$ cat config.mk
export PLATFORM = asap7
export DESIGN_NAME = hazard_scoreboard_flat
export DESIGN_NICKNAME = d
export VERILOG_FILES = /design/src/rtl/hazard_scoreboard_if.sv /design/src/rtl/hazard_scoreboard.sv /design/src/flat_wrapper.sv
export SDC_FILE = /design/constraint.sdc
export NUM_CORES = 1
export LEC_CHECK = 0
export ABC_AREA = 1
export BUFFER_PORTS_ARGS = -buffer_cell BUFx2_ASAP7_75t_R
export CORE_MARGIN = 2
export CORE_UTILIZATION = 30
export CORNER = BC
export CTS_CLUSTER_DIAMETER = 8
export DETAILED_ROUTE_END_ITERATION = 8
export GPL_TIMING_DRIVEN = 0
export MAX_ROUTING_LAYER = M5
export PLACE_DENSITY_LB_ADDON = 0.05
export SLEW_MARGIN = 20
export SYNTH_ARGS = -nofsm -noshare
export SYNTH_HDL_FRONTEND = slang
export SYNTH_SLANG_ARGS = --single-unit
export TNS_END_PERCENT = 100
$ cat constraint.sdc
# times in ps, capacitances in fF
create_clock -name clk -period 215 [get_ports clk]
set_input_delay 0 -clock clk [delete_from_list [all_inputs] [get_ports clk]]
set_output_delay 0 -clock clk [all_outputs]
set_load 5 [all_outputs]
$ cat src/rtl/hazard_scoreboard_if.sv
// ID-stage hazard/forwarding bus between the decoder side and hazard_scoreboard.
// Counter signals exist only when HAZARD_SCOREBOARD_STATS_EN is defined.
interface hazard_scoreboard_if #(
   parameter int unsigned REG_ADDR_W = 4,
   parameter int unsigned NUM_SRC    = 2,
   parameter int unsigned DEPTH      = 3
);
   localparam int unsigned SEL_W = $clog2(DEPTH);

   logic                          forward_EN;
   logic                          id_valid;
   logic                          flush;
   logic [NUM_SRC*REG_ADDR_W-1:0] src;
   logic [NUM_SRC-1:0]            src_used;
   logic [REG_ADDR_W-1:0]         dest;
   logic                          wb_en;
   logic                          mem_r_en;
   logic                          stall;
   logic [NUM_SRC*SEL_W-1:0]      fwd_sel;
   logic                          exe_valid;
`ifdef HAZARD_SCOREBOARD_STATS_EN
   logic [31:0]                   stall_cnt;
   logic [31:0]                   fwd_cnt;
   logic [31:0]                   flush_cnt;
`endif

   modport master (
      output forward_EN, id_valid, flush, src, src_used, dest, wb_en, mem_r_en,
`ifdef HAZARD_SCOREBOARD_STATS_EN
      input  stall_cnt, fwd_cnt, flush_cnt,
`endif
      input  stall, fwd_sel, exe_valid
   );

   modport slave (
      input  forward_EN, id_valid, flush, src, src_used, dest, wb_en, mem_r_en,
`ifdef HAZARD_SCOREBOARD_STATS_EN
      output stall_cnt, fwd_cnt, flush_cnt,
`endif
      output stall, fwd_sel, exe_valid
   );
endinterface

$ cat src/rtl/hazard_scoreboard.sv
// Parametrised in-flight write scoreboard: ID stall, registered EXE forwarding selects, bubbles.
// Optional saturating event counters under HAZARD_SCOREBOARD_STATS_EN.
module hazard_scoreboard #(
   parameter int unsigned REG_ADDR_W = 4,
   parameter int unsigned NUM_SRC    = 2,
   parameter int unsigned DEPTH      = 3,
   parameter int unsigned LOAD_READY = 2
) (
   input  logic                 clk,
   input  logic                 rst,
   hazard_scoreboard_if.slave   bus
);
   localparam int unsigned SEL_W = $clog2(DEPTH);

   typedef struct packed {
      logic                  valid;
      logic [REG_ADDR_W-1:0] dest;
      logic                  wb_en;
      logic                  is_load;
   } entry_t;

   entry_t                   ent [DEPTH];
   logic [NUM_SRC*SEL_W-1:0] cand_sel;
   logic [NUM_SRC-1:0]       src_hit;
   logic [REG_ADDR_W-1:0]    cur_src;
   logic                     found;
   logic                     stall_c;
   logic                     issue;
   logic                     any_fwd;
   logic [NUM_SRC*SEL_W-1:0] fwd_sel_q;

   // Youngest-first search over EXE..WB-1; the WB producer is covered by the register file bypass.
   always_comb begin
      cand_sel = '0;
      src_hit  = '0;
      cur_src  = '0;
      found    = 1'b0;
      for (int unsigned j = 0; j < NUM_SRC; j++) begin
         cur_src = bus.src[j*REG_ADDR_W +: REG_ADDR_W];
         found   = 1'b0;
         for (int unsigned k = 0; k < DEPTH - 1; k++) begin
            if (!found && bus.src_used[j] && ent[k].valid && ent[k].wb_en &&
                ent[k].dest == cur_src && cur_src != '0) begin
               found = 1'b1;
               if (bus.forward_EN) begin
                  cand_sel[j*SEL_W +: SEL_W] = SEL_W'(k + 1);
                  if (ent[k].is_load && (k + 1) < LOAD_READY)
                     src_hit[j] = 1'b1;
               end else begin
                  src_hit[j] = 1'b1;
               end
            end
         end
      end
   end

   assign stall_c       = (|src_hit) & bus.id_valid & ~bus.flush;
   assign issue         = bus.id_valid & ~stall_c & ~bus.flush;
   assign any_fwd       = |cand_sel;
   assign bus.stall     = stall_c;
   assign bus.fwd_sel   = fwd_sel_q;
   assign bus.exe_valid = ent[0].valid;

   // Pipeline shift; downstream never stalls, so every edge advances.
   always_ff @(posedge clk or negedge rst) begin
      if (!rst) begin
         for (int unsigned k = 0; k < DEPTH; k++)
            ent[k] <= '0;
         fwd_sel_q <= '0;
      end else begin
         for (int unsigned k = 1; k < DEPTH; k++)
            ent[k] <= ent[k-1];
         if (issue)
            ent[0] <= '{valid: 1'b1, dest: bus.dest, wb_en: bus.wb_en, is_load: bus.mem_r_en};
         else
            ent[0] <= '0;
         fwd_sel_q <= issue ? cand_sel : '0;
      end
   end

`ifdef HAZARD_SCOREBOARD_STATS_EN
   logic [31:0] stall_cnt_q;
   logic [31:0] fwd_cnt_q;
   logic [31:0] flush_cnt_q;

   // Saturating event counters; observation only.
   always_ff @(posedge clk or negedge rst) begin
      if (!rst) begin
         stall_cnt_q <= '0;
         fwd_cnt_q   <= '0;
         flush_cnt_q <= '0;
      end else begin
         if (stall_c && stall_cnt_q != '1)
            stall_cnt_q <= stall_cnt_q + 32'd1;
         if (issue && any_fwd && fwd_cnt_q != '1)
            fwd_cnt_q <= fwd_cnt_q + 32'd1;
         if (bus.flush && bus.id_valid && flush_cnt_q != '1)
            flush_cnt_q <= flush_cnt_q + 32'd1;
      end
   end

   assign bus.stall_cnt = stall_cnt_q;
   assign bus.fwd_cnt   = fwd_cnt_q;
   assign bus.flush_cnt = flush_cnt_q;
`else
   logic unused_any_fwd;
   assign unused_any_fwd = any_fwd;
`endif
endmodule

$ cat src/flat_wrapper.sv
// flat-port wrapper written by rule: the top's interface ports become plain ports
module hazard_scoreboard_flat 
#(
   parameter int unsigned REG_ADDR_W = 4,
   parameter int unsigned NUM_SRC    = 2,
   parameter int unsigned DEPTH      = 3,
   parameter int unsigned LOAD_READY = 2
)
  (clk, rst, bus_forward_EN, bus_id_valid, bus_flush, bus_src, bus_src_used, bus_dest, bus_wb_en, bus_mem_r_en, bus_stall, bus_fwd_sel, bus_exe_valid);
  hazard_scoreboard_if #(.REG_ADDR_W(REG_ADDR_W), .NUM_SRC(NUM_SRC), .DEPTH(DEPTH)) bus_i ();
  input  logic clk;
  input  logic rst;
  input wire logic [$bits(bus_i.forward_EN)-1:0] bus_forward_EN;
  input wire logic [$bits(bus_i.id_valid)-1:0] bus_id_valid;
  input wire logic [$bits(bus_i.flush)-1:0] bus_flush;
  input wire logic [$bits(bus_i.src)-1:0] bus_src;
  input wire logic [$bits(bus_i.src_used)-1:0] bus_src_used;
  input wire logic [$bits(bus_i.dest)-1:0] bus_dest;
  input wire logic [$bits(bus_i.wb_en)-1:0] bus_wb_en;
  input wire logic [$bits(bus_i.mem_r_en)-1:0] bus_mem_r_en;
  output wire logic [$bits(bus_i.stall)-1:0] bus_stall;
  output wire logic [$bits(bus_i.fwd_sel)-1:0] bus_fwd_sel;
  output wire logic [$bits(bus_i.exe_valid)-1:0] bus_exe_valid;
  assign bus_i.forward_EN = bus_forward_EN;
  assign bus_i.id_valid = bus_id_valid;
  assign bus_i.flush = bus_flush;
  assign bus_i.src = bus_src;
  assign bus_i.src_used = bus_src_used;
  assign bus_i.dest = bus_dest;
  assign bus_i.wb_en = bus_wb_en;
  assign bus_i.mem_r_en = bus_mem_r_en;
  assign bus_stall = bus_i.stall;
  assign bus_fwd_sel = bus_i.fwd_sel;
  assign bus_exe_valid = bus_i.exe_valid;
  hazard_scoreboard #(.REG_ADDR_W(REG_ADDR_W), .NUM_SRC(NUM_SRC), .DEPTH(DEPTH), .LOAD_READY(LOAD_READY)) u_core (.clk(clk), .rst(rst), .bus(bus_i));
endmodule
---- Yosys cells after proc, flatten, opt, wreduce, memory -nomap -nowiden ----
Index checks and enable logic that the tools add are counted.
W data, S select, Z words.
operators by class
  bitwise operators ....................... 6
  reductions and logical operators ........ 23
  muxes and demuxes ....................... 19
  equal/unequal tests ..................... 4
operator list
  kind                 count
  $logic_and A1 B1 Y1  18
  $eq A4 B4 Y1         4
  $mux W1              12
  $mux W2              5
  $reduce_bool A4 Y1   2
  $mux W7              1
  $and A1 B1 Y1        4
  $mux W4              1
  $logic_not A1 Y1     2
  $not A1 Y1           2
  $reduce_or A2 Y1     1
storage, ports and cells
  output and inout port bits .............. 6
  input bits .............................. 21
  bits in registers ....................... 17

---- Logic depth before layout (Yosys ltp) ----
Gate-level depths: netlist of the first run.
  word-level depth ........................ 19
  mapped depth ............................ 8
  depth with buffers taken out ............ 7

---- Worst setup path after synthesis of the first run ----
OpenSTA, ideal clock, no wires.
  path type ............................... register to register
  start point ............................. register u_core.ent[17] in the netlist's numbering
  end point ............................... register u_core.fwd_sel_q[0] (netlist: u_core.bus.fwd_sel[0])
  buffers on the path ..................... 1
  slack ................................... 33.4 ps
  cell stages (with the launch flop) ...... 8
  arrival time ............................ 166.2 ps
  period minus slack after synthesis ...... 181.6 ps
  cell sequence ........................... DFFASRHQNx1 > XOR2x1 > NAND2x2 > NOR3x2 > OAI21x1 > NAND2x2 > BUFx12f > NOR3x2
on the way
  cells in the longest elaborated chain, start to end .. 18
  elaborated cells on any way between the ends .. 36
  classes of those cells .................. 2 x eq/ne; 12 x mux; 5 x bitwise; 17 x reduce/logical
RTL lines
  element                           line                     RTL
  start, declared                   hazard_scoreboard.sv:22  entry_t ent [DEPTH];
  start signal, assigned by index   hazard_scoreboard.sv:72  ent[k] <= ent[k-1];
  $eq A4 B4 Y1                      hazard_scoreboard.sv:43  ent[k].dest == cur_src && cur_src != '0) begin
  $logic_and A1 B1 Y1               hazard_scoreboard.sv:42  if (!found && bus.src_used[j] && ent[k].valid && ent[k].wb_en &&
  $logic_and A1 B1 Y1               hazard_scoreboard.sv:43
  $mux W1                           hazard_scoreboard.sv:42
  $logic_not A1 Y1                  hazard_scoreboard.sv:42
  $logic_and A1 B1 Y1 (4 in a row)  hazard_scoreboard.sv:42
  $logic_and A1 B1 Y1               hazard_scoreboard.sv:43
  $mux W1                           hazard_scoreboard.sv:42
  $reduce_or A2 Y1                  hazard_scoreboard.sv:57  assign stall_c = (|src_hit) & bus.id_valid & ~bus.flush;
  $and A1 B1 Y1 (2 in a row)        hazard_scoreboard.sv:57
  $not A1 Y1                        hazard_scoreboard.sv:58  assign issue = bus.id_valid & ~stall_c & ~bus.flush;
  $and A1 B1 Y1 (2 in a row)        hazard_scoreboard.sv:58
  $mux W4 *                         hazard_scoreboard.sv:77  fwd_sel_q <= issue ? cand_sel : '0;
  end signal, assigned              hazard_scoreboard.sv:77
  end, declared                     hazard_scoreboard.sv:30  logic [NUM_SRC*SEL_W-1:0] fwd_sel_q;
Every way passes the cells marked *; elsewhere a longest branch is shown, timed or not.

---- Worst setup path after layout of the first run ----
  start point ............................. register u_core.ent[17] in the netlist's numbering
  end point ............................... output bus_stall
on the way
  cells in the longest elaborated chain, start to end .. 14
  elaborated cells on any way between the ends .. 29
  classes of those cells .................. 2 x eq/ne; 8 x mux; 2 x bitwise; 17 x reduce/logical
RTL lines
  element                           line                     RTL
  $eq A4 B4 Y1                      hazard_scoreboard.sv:43
  $logic_and A1 B1 Y1               hazard_scoreboard.sv:42
  $logic_and A1 B1 Y1               hazard_scoreboard.sv:43
  $mux W1                           hazard_scoreboard.sv:42
  $logic_not A1 Y1                  hazard_scoreboard.sv:42
  $logic_and A1 B1 Y1 (4 in a row)  hazard_scoreboard.sv:42
  $logic_and A1 B1 Y1               hazard_scoreboard.sv:43
  $mux W1                           hazard_scoreboard.sv:42
  $reduce_or A2 Y1 *                hazard_scoreboard.sv:57
  $and A1 B1 Y1 * (2 in a row)      hazard_scoreboard.sv:57
  end, declared                     flat_wrapper.sv:21       output wire logic [$bits(bus_i.stall)-1:0] bus_stall;
Marked as above.

==> impl_metrics.yaml, run 1 <==
status:
  status: "finished clean"
job:
  maxCapViolCount: 0
global_routing:
  grt.busiest_layer: "M2"
  gr-usage-all-layers_pct: 4.037
  grt_residual_overflow: 0
  global_route.usage.m4_pct: 0.7221
  grt_pass1_wl_um: 538
  maximum_number_of_pins_on_one_net_before_global_route_repair: 18
  gr-usage-m3_pct: 6.162
  gr-usage-m2_pct: 6.374
  grt_pass1_vias: 1194
power:
  p_leak_uw: 0.01230
  worst_ir_drop_vdd_mv: 2.292
  cellPowerDensity_nw_per_um2: 9805
sta:
  rsz0062_at_grt: "no"
  timing.final.setup_violations: 0
  max_freq_mhz: 4837
  finalClockSkew_ps: 2.370
  post-route-min-period_ps: 206.8
  timing_worst_slew_pin_value_ps: 84.39
  post-route-period-util_pct: 96.17
  max_slew_margin_pct: 73.63
  tns_ps: 0
  timing.final.max_slew_violations: 0
  hold_violations: 0
worst_setup_path:
  worst_path_max_delay_cell: "DFFASRHQNx1_ASAP7_75t_R"
  worstSetupStartpointType: "register"
  cp_common_cell: "NAND2x2_ASAP7_75t_R"
  cp.required_ps: 215
  stage_delay_of_the_slowest_cell_on_the_critical_path_ps: 59
  worst_setup_path_end_kind: "output port"
  crit_fanout: 4
  path_delay_family: "flip-flops"
  kind_of_critical_path: "reg2out"
  crit_arrival_ps: 207
  critPathBufInv: 1
  crit_path_cell_trace: "XOR2x1 > NAND2x2 > NOR3x2 > OAI21x1 > NAND2x2 > AND2x2 > BUFx3"
detailed_routing:
  drtAntennaViolNets: 0
  drt-total-wl_um: 323
  dr_total_vias: 1067
  routed_m4_length_um: 15
  wl_m2_um: 129
  drt-wirelength-per-cell_um: 1.357
  drt_iter0_markers: 7
  viasPerCell: 4.483
  drtPass1Iterations: 3
  dr_wl_m3_um: 155
  detail_route.drc_violations: 0
floorplan:
  num_io_pins: 27
  floorplan.rows: 28
  initial_utilization_pct: 31.32
  core_area_um2: 58.38
  die_x_um: 11.81
  fp.dieH_um: 11.81
  floorplan.die_area_um2: 139.4
cts:
  cts_tree: "done"
  worst_skew_pair.late_latency_ps: 33
  htree_num_levels: 1
  cts-root-to-sink-buffers: 2
  cts.sink_count: 17
  tritoncts_buffer_count: 3
  cts.reportedPaths.clkPinSlew_ps: 23
  cts-root-buf: "BUFx2_ASAP7_75t_R"
final_layout:
  antenna_cells: 0
  flow.area_growth_from_synthesis_pct: 35.81
  layoutNonFillerInstCount: 238
  drive_gt1_share_pct: 46.15
  fin_nets: 204
  final.fill_count: 326
yosys:
  ys_ff_latch: 17
  seq_area_frac_synth_pct: 35.25
  yosys.cell_types.count: 22
  synthesis.area_um2: 18.28
  postSynthAreaPerCell_um2: 0.1632
  ys_warn_count: 1
  post_synth_inst_count: 112
place:
  dpl.hpwl_um: 275.4
  port_buffers: 26
  dp_cells: 210
  globalplace.congestion: 0.5675
min_path:
  timing.hold.worst.class: "in2async"
==> flip-flops by register name (all words and copies together) (netlist names) <==
signal / cells
u_core.ent: 12
u_core.bus.fwd_sel: 4
u_core.bus.exe_valid: 1
==> tightest hold or removal path: stages <==
cell and delay [ps]:
BUFx2_ASAP7_75t_R 10, BUFx2_ASAP7_75t_R 11, BUFx2_ASAP7_75t_R 12, BUFx2_ASAP7_75t_R 31
==> cell type report <==
class / instances / area [µm²] / share of cell area, %
Tap cell: 56 / 1.633 / 6.577
Multi-Input combinational cell: 71 / 10.54 / 42.45
Tie cell: 17 / 0.7436 / 2.995
Inverter: 21 / 0.9185 / 3.699
Clock buffer: 4 / 0.4520 / 1.820
Timing Repair Buffer: 50 / 3.762 / 15.15
Buffer: 2 / 0.3353 / 1.351
Sequential cell: 17 / 6.444 / 25.95
==> per-layer routing <==
layer / vias to the layer above / part of all wire [%]
M7: - / 0
M5: 0 / 7.1
M3: 35 / 48
M2: 575 / 40
M6: 0 / 0
M4: 17 / 4.6
M1: 440 / -
==> Yosys cell counts (all sizes together) <==
library cell	n	share of area (%)
OAI21	2	1.3
XOR2	11	9.7
AND4	1	0.56
OR2	2	0.96
BUF	2	1.8
AOI22	1	0.80
XNOR2	6	5.7
TIEHI	1	0.24
NOR3	12	18
AOI21	3	1.9
NAND2	12	7.0
NAND3	4	3.5
AND3	1	0.48
DFFASRHQN	17	35
AND2	1	0.48
INV	21	5.0
NOR2	15	7.5
==> timing repair <==
action	in CTS	in global routing
hold buffers	17	0
resized for setup	0	1
hold endpoints to repair	25	0
endpoints found under the setup margin	1	1
pin swaps	4	6
setup buffers	5	2
==> stage by stage <==
step | cell area [µm²] | utilization [%] | total power (µW) | hold WS, ps | worst slack (ps)
after detailed placement | 22.51 | 38.56 | 148.5 | 8.073 | 19.63
after floorplan | 18.98 | - | 129.9 | -16.90 | 33.38
final | 24.83 | 42.53 | 243.5 | 4.993 | 8.242
after global routing | 24.83 | 42.53 | 252.4 | 4.775 | 0.6839
after global placement | 22.51 | 38.56 | 147.9 | 7.710 | 20.46
after CTS | 24.64 | 42.21 | 246.8 | 4.660 | 1.193
==> worst paths after layout <==
path	from	end	slack [ps]	cells after the start
max reg2reg	u_core.ent[17]	u_core.ent[14]	17	8
max in group asynchronous	rst	u_core.ent[8]	198	4
min	rst	u_core.bus.exe_valid	5	4
max	u_core.ent[17]	bus_stall	8	7
min in group clk	bus_forward_EN	u_core.bus.fwd_sel[0]	6	4
min reg2reg	u_core.ent[15]	u_core.ent[8]	43	1
==> kinds of logic after synthesis <==
family	share of synthesized area, %
AND/OR/NAND/NOR	38.20
AO/OA/AOI/OAI	3.987
buffers and inverters	6.858
XOR/XNOR	15.47
flip-flops	35.25
other	0.2392
==> layout by cell type, fill, tap and decap left out, drive strengths merged <==
cell,count
AOI22,1
NAND2,12
NOR3,12
INV,21
AND4,1
DFFASRHQN,17
OAI21,2
AND3,1
OR2,2
NAND3,4
BUF,56
AND2,1
TIEHI,17
AOI21,3
XNOR2,6
XOR2,11
NOR2,15
==> power by group <==
part / switching, µW / internal (µW)
registers: 4.33 / 76.8
clock network: 39.6 / 50.2
logic: 37.7 / 34.8
Note: power is estimated with default switching activity, not from simulation.
==> inputs of run 2 (changes only) <==
--- a/config.mk
+++ b/config.mk
@@ -12,9 +12,11 @@
 export CORNER = BC
 export CTS_CLUSTER_DIAMETER = 8
 export DETAILED_ROUTE_END_ITERATION = 8
+export GPL_ROUTABILITY_DRIVEN = 0
 export GPL_TIMING_DRIVEN = 0
 export MAX_ROUTING_LAYER = M5
 export PLACE_DENSITY_LB_ADDON = 0.05
+export REMOVE_ABC_BUFFERS = 1
 export SLEW_MARGIN = 20
 export SYNTH_ARGS = -nofsm -noshare
 export SYNTH_HDL_FRONTEND = slang
==> run 2 against run 1 <==
Compared with the run above: utilization shrank 1.6 points; critical path depth is the same; sequential share of layout area grew 1.0 points; critical endpoint unchanged; clock power shrank 32%; die area is the same; largest power group is now registers; global-route usage shrank 0.11 points; clock-buffer cell count is the same; highest routed layer unchanged; setup slack gained 2.6 ps.
==> impl_metrics.yaml, run 2 (same netlist as run 1, synthesis figures left out) <==
status:
  status: "finished clean"
detailed_routing:
  drt_iter0_markers: 11
  dr_total_vias: 1038
  detail_route.drc_violations: 0
  drtAntennaViolNets: 0
  viasPerCell: 4.513
  drt-total-wl_um: 325
  drt-wirelength-per-cell_um: 1.413
  drtPass1Iterations: 2
cts:
  cts.reportedPaths.clkPinSlew_ps: 22
  cts-root-to-sink-buffers: 2
  tritoncts_buffer_count: 3
  cts.sink_count: 17
  htree_num_levels: 1
  cts-root-buf: "BUFx2_ASAP7_75t_R"
  cts_tree: "done"
  post_cts_resize_count: 0
  worst_skew_pair.late_latency_ps: 33
place:
  dpl.hpwl_um: 273.3
  place_ws_ps: -9.319
  port_buffers: 26
  placed_cell_area_um2: 22.18
worst_setup_path:
  worstSetupStartpointType: "register"
  crit_arrival_ps: 204
  r2r-start: "u_core.ent[18]"
  reg2reg_to: "u_core.bus.fwd_sel[3]"
  setup.worst_path.start: "u_core.ent[16]"
  worst_r2r_path_depth: 7
  crit_fanout: 4
  cp.required_ps: 215
  worst_setup_path_end_kind: "output port"
  kind_of_critical_path: "reg2out"
  rrSetupSlack_ps: 12
  critPathCapture: "bus_stall"
global_routing:
  gr-usage-all-layers_pct: 3.925
  maximum_number_of_pins_on_one_net_before_global_route_repair: 18
  global_route.usage.m4_pct: 1.242
  grt_pass1_vias: 1113
  grt_pass1_wl_um: 519
  grt_residual_overflow: 0
  grt.busiest_layer: "M2"
  gr-usage-m2_pct: 6.653
  gr-usage-m3_pct: 5.698
final_layout:
  drive_gt1_share_pct: 43.68
  flow.area_growth_from_synthesis_pct: 30.54
  final_common_cell: "BUFx2_ASAP7_75t_R"
  antenna_cells: 0
  fin_nets: 196
  largest_reg_flops: 12
  final_util_pct: 40.88
  largest_register: "u_core.ent"
  fin_area_um2: 23.87
  leading_cell_types_in_the_layout_fill_and_taps_excluded: "BUFx2_ASAP7_75t_R (46), INVx1_ASAP7_75t_R (21), DFFASRHQNx1_ASAP7_75t_R (17), TIEHIx1_ASAP7_75t_R (17), NOR2x1_ASAP7_75t_R (14)"
  final.fill_count: 315
sta:
  timing.final.setup_violations: 0
  max_freq_mhz: 4898
  timing.final.max_slew_violations: 0
  fin_ws_ps: 10.85
  hold_violations: 0
  rsz0062_at_grt: "no"
  timing_worst_slew_pin_value_ps: 183.2
  post-route-period-util_pct: 94.95
  tns_ps: 0
  max_slew_margin_pct: 42.75
  finalClockSkew_ps: 2.989
  post-route-min-period_ps: 204.2
min_path:
  timing.hold.worst.class: "in2async"
power:
  p_leak_uw: 0.01109
  cellPowerDensity_nw_per_um2: 8969
  worst_ir_drop_vdd_mv: 2.109
  p_total_uw: 214.1
floorplan:
  floorplan.die_area_um2: 139.4
  fp.dieH_um: 11.81
  initial_utilization_pct: 31.32
  core_area_um2: 58.38
  floorplan.rows: 28
  num_io_pins: 27
  die_x_um: 11.81
job:
  maxCapViolCount: 0
-- run 2: cell types whose count changed in the layout (fill, tap and decap cells not counted), sizes merged --
cell,previous run,this run
BUF,56,48
-- run 2: through the flow --
step / cells / hold slack (ps)
after global placement: 208 / 6.612
after CTS: 229 / 5.119
after global routing: 230 / 5.409
after floorplan: 126 / -16.90
after detailed placement: 208 / 7.999
final: 230 / 5.510
-- run 2: critical path, stage by stage (launching register included) --
cell and delay (ps):
DFFASRHQNx1_ASAP7_75t_R 58, XOR2x2_ASAP7_75t_R 34, NAND2x2_ASAP7_75t_R 9, NOR3x2_ASAP7_75t_R 13, OAI21x1_ASAP7_75t_R 12, NAND2x2_ASAP7_75t_R 10, AND2x2_ASAP7_75t_R 15, BUFx2_ASAP7_75t_R 19
-- run 2: area by class of cell --
type	count	area [µm²]	share of cell area [%]
multi-input combinational	71	10.54	44.17
sequential	17	6.444	27.00
timing repair buffer	44	3.295	13.81
tap	56	1.633	6.842
inverter	21	0.9185	3.848
tie	17	0.7436	3.115
clock buffer	4	0.2916	1.222
-- run 2: worst min path at each step --
stage	endpoint	startpoint	slack [ps]	cells past startpoint
CTS	u_core.bus.fwd_sel[0]	bus_forward_EN	5	4
finish	u_core.ent[13]	rst	6	4
detailed placement	u_core.ent[8]	rst	8	1
global route	u_core.ent[14]	bus_mem_r_en	5	5
floorplan	u_core.bus.exe_valid	rst	-17	0
global placement	u_core.ent[8]	rst	7	1
-- run 2: report_power, final --
group	leakage [µW]	total [µW]	internal (µW)	switching (µW)
registers	0.00177	80.9	76.9	4.01
clock network	0.000174	61.5	24.9	36.6
logic	0.00915	71.7	34.2	37.6
-- run 2: timing repair --
| action | in CTS | in global routing |
|---|---|---|
| setup buffers | 1 | 1 |
| hold endpoints to repair | 25 | 0 |
| hold buffers | 16 | 0 |
| pin swaps | 1 | 0 |
| setup endpoints to repair | 1 | 12 |
-- run 2: per-layer routing --
layer  part of all wire [%]  wire, µm  up-vias
M5                      4.0        13        0
M1                        -         -      427
M2                       43       139      567
M4                      7.4        24       13
M3                       46       148       31
M7                        0         0        -
M6                        0         0        0
==> inputs of run 3 (changes only) <==
--- a/config.mk
+++ b/config.mk
@@ -8,14 +8,14 @@
 export ABC_AREA = 1
 export BUFFER_PORTS_ARGS = -buffer_cell BUFx2_ASAP7_75t_R
 export CORE_MARGIN = 2
-export CORE_UTILIZATION = 30
+export CORE_UTILIZATION = 55
 export CORNER = BC
 export CTS_CLUSTER_DIAMETER = 8
 export DETAILED_ROUTE_END_ITERATION = 8
 export GPL_ROUTABILITY_DRIVEN = 0
 export GPL_TIMING_DRIVEN = 0
 export MAX_ROUTING_LAYER = M5
-export PLACE_DENSITY_LB_ADDON = 0.05
+export PLACE_DENSITY = 0.84
 export REMOVE_ABC_BUFFERS = 1
 export SLEW_MARGIN = 20
 export SYNTH_ARGS = -nofsm -noshare
==> run 3 against run 2 <==
Compared with the run above: critical path type unchanged; first-iteration DRC count down 64%; combinational power fell by 1%; largest cell class unchanged; sequential share of layout area increased by 0.57 points; critical path depth did not move; critical endpoint unchanged; utilization rose by 35 points; maximum frequency down 1.7%; total power is 0.51% lower.
==> impl_metrics.yaml, run 3 (same netlist as run 1, synthesis figures left out) <==
worst_setup_path:
  worst_r2r_path_depth: 7
  crit_arrival_ps: 208
  crit_fanout: 5
  path_delay_family: "flip-flops"
  cp_common_cell: "NAND2x2_ASAP7_75t_R"
  worst_path_max_delay_cell: "DFFASRHQNx1_ASAP7_75t_R"
  worst_setup_path_end_kind: "output port"
  rrSetupSlack_ps: 14
  kind_of_critical_path: "reg2out"
  critPathBufInv: 1
  stage_delay_of_the_slowest_cell_on_the_critical_path_ps: 61
  r2r-start: "u_core.ent[17]"
  reg2reg_to: "u_core.ent[16]"
  worstSetupStartpointType: "register"
  cp.required_ps: 215
  crit_path_cell_trace: "XOR2x1 > NAND2x2 > NOR3x2 > OAI21x1 > NAND2x2 > AND2x2 > BUFx2"
  path_depth: 7
detailed_routing:
  drt_iter0_markers: 4
  drt-total-wl_um: 295
  drtAntennaViolNets: 0
  highest_layer: "M5"
  wl_m2_um: 100
  viasPerCell: 4.883
  routed_m4_length_um: 21
  dr_wl_m3_um: 153
  drt-wirelength-per-cell_um: 1.379
  dr_total_vias: 1045
  drtPass1Iterations: 4
  detail_route.drc_violations: 0
place:
  dpl.hpwl_um: 243.9
  port_buffers: 26
  placed_cell_area_um2: 21.71
  dp_cells: 192
  place_ws_ps: -7.631
power:
  p_sw_uw: 77.33
  seqPwrFrac_pct: 38.3
  p_total_uw: 213.0
  worst_ir_drop_vdd_mv: 5.026
  p_leak_uw: 0.01101
  cellPowerDensity_nw_per_um2: 9113
  power.internal_uw: 135.6
  p_clk_share_pct: 28.5
  power_switching_share_pct: 36.31
  share_comb_of_total_power_pct: 33.2
floorplan:
  die_x_um: 9.765
  floorplan.die_area_um2: 95.36
  num_io_pins: 27
  core_area_um2: 30.62
  floorplan.rows: 20
  initial_utilization_pct: 59.71
  fp.dieH_um: 9.765
sta:
  rsz0062_at_grt: "no"
  timing.final.max_slew_violations: 0
  max_slew_margin_pct: 43.28
  post-route-min-period_ps: 207.6
  fin_ws_ps: 7.406
  timing.final.setup_violations: 0
  max_freq_mhz: 4817
  hold_violations: 0
  finalClockSkew_ps: 2.227
  timing_worst_slew_pin_value_ps: 181.5
  post-route-period-util_pct: 96.56
job:
  maxCapViolCount: 0
final_layout:
  flow.area_growth_from_synthesis_pct: 27.83
  fin_nets: 196
  fin_area_um2: 23.37
  largest_register: "u_core.ent"
  final_util_pct: 76.33
  area_used_by_multi_input_combinational_logic_um2: 10.54
  layoutNonFillerInstCount: 214
  antenna_cells: 0
  largest_reg_flops: 12
  final.fill_count: 153
  leading_cell_types_in_the_layout_fill_and_taps_excluded: "BUFx2_ASAP7_75t_R (46), INVx1_ASAP7_75t_R (21), DFFASRHQNx1_ASAP7_75t_R (17), TIEHIx1_ASAP7_75t_R (17), NOR2x1_ASAP7_75t_R (14)"
  ff_latch_area_um2: 6.444
  final_common_cell: "BUFx2_ASAP7_75t_R"
  drive_gt1_share_pct: 43.68
cts:
  cts.sink_count: 17
  htree_num_levels: 1
  tritoncts_buffer_count: 3
  cts.reportedPaths.clkPinSlew_ps: 21
  worst_skew_pair.late_latency_ps: 32
  cts-root-buf: "BUFx2_ASAP7_75t_R"
  cts-root-to-sink-buffers: 2
  cts_tree: "done"
status:
  status: "finished clean"
min_path:
  timing.hold.worst.class: "in2async"
global_routing:
  grt_pass1_wl_um: 486
  grt_pass1_vias: 1070
  gr-usage-all-layers_pct: 5.155
  maximum_number_of_pins_on_one_net_before_global_route_repair: 18
  grt_residual_overflow: 0
-- run 3: changes by cell type in the layout (fill, tap and decap cells not counted) --
cell	delta
BUFx6f_ASAP7_75t_R	-1
BUFx4f_ASAP7_75t_R	+1
-- run 3: layout make-up --
cell class,instances,share of cell area (%)
flip-flops and latches,17,27.57
tie cells,17,3.182
clock buffers,4,1.248
multi-input cells,71,45.10
inverters,21,3.930
repair buffers,44,13.97
well taps,40,4.991
-- run 3: power groups by stage --
stage / Sequential, µW / Combinational (µW) / Clock (µW)
after floorplan: 83.4 / 46.4 / 0
after global placement: 83.8 / 62.9 / 0
after detailed placement: 83.9 / 63.7 / 0
after CTS: 81.6 / 70.0 / 61.4
after global routing: 81.7 / 73.7 / 64.4
final: 81.5 / 70.8 / 60.8
-- run 3: per-stage QoR --
stage | setup TNS [ps] | hold WS (ps)
2_1_floorplan | 0 | -16.90
3_3_place_gp | -7.275 | 6.374
3_5_place_dp | -7.631 | 6.929
4_1_cts | 0 | 5.297
5_1_grt | 0 | 6.144
6_report | 0 | 4.959
-- run 3: timing repair --
action | CTS | global route
setup endpoints to repair | 1 | 6
pin swaps | 1 | 1
setup buffers | 1 | 1
hold endpoints to repair | 25 | 0
hold buffers | 16 | 0
resized for setup | 0 | 2
-- run 3: how the worst max path moves through the flow --
| stage | from | end | slack [ps] |
|---|---|---|---|
| global placement | u_core.ent[17] | bus_stall | -7 |
| global route | u_core.ent[17] | bus_stall | 2 |
| detailed placement | u_core.ent[17] | bus_stall | -8 |
| finish | u_core.ent[17] | bus_stall | 7 |
| CTS | u_core.ent[17] | bus_stall | 2 |
| floorplan | u_core.ent[17] | bus_stall | 16 |
-- run 3: metal layers --
layer  GRT usage (%)  up-vias
M7                 -        -
M6                 -        0
M5             2.064        0
M4             1.623       15
M3             8.083       36
M2             7.540      567
M1                 -      427
-- run 3: worst min-delay path, delay by kind of cell --
family / cells / cell delay, ps
buffers and inverters: 4 / 61
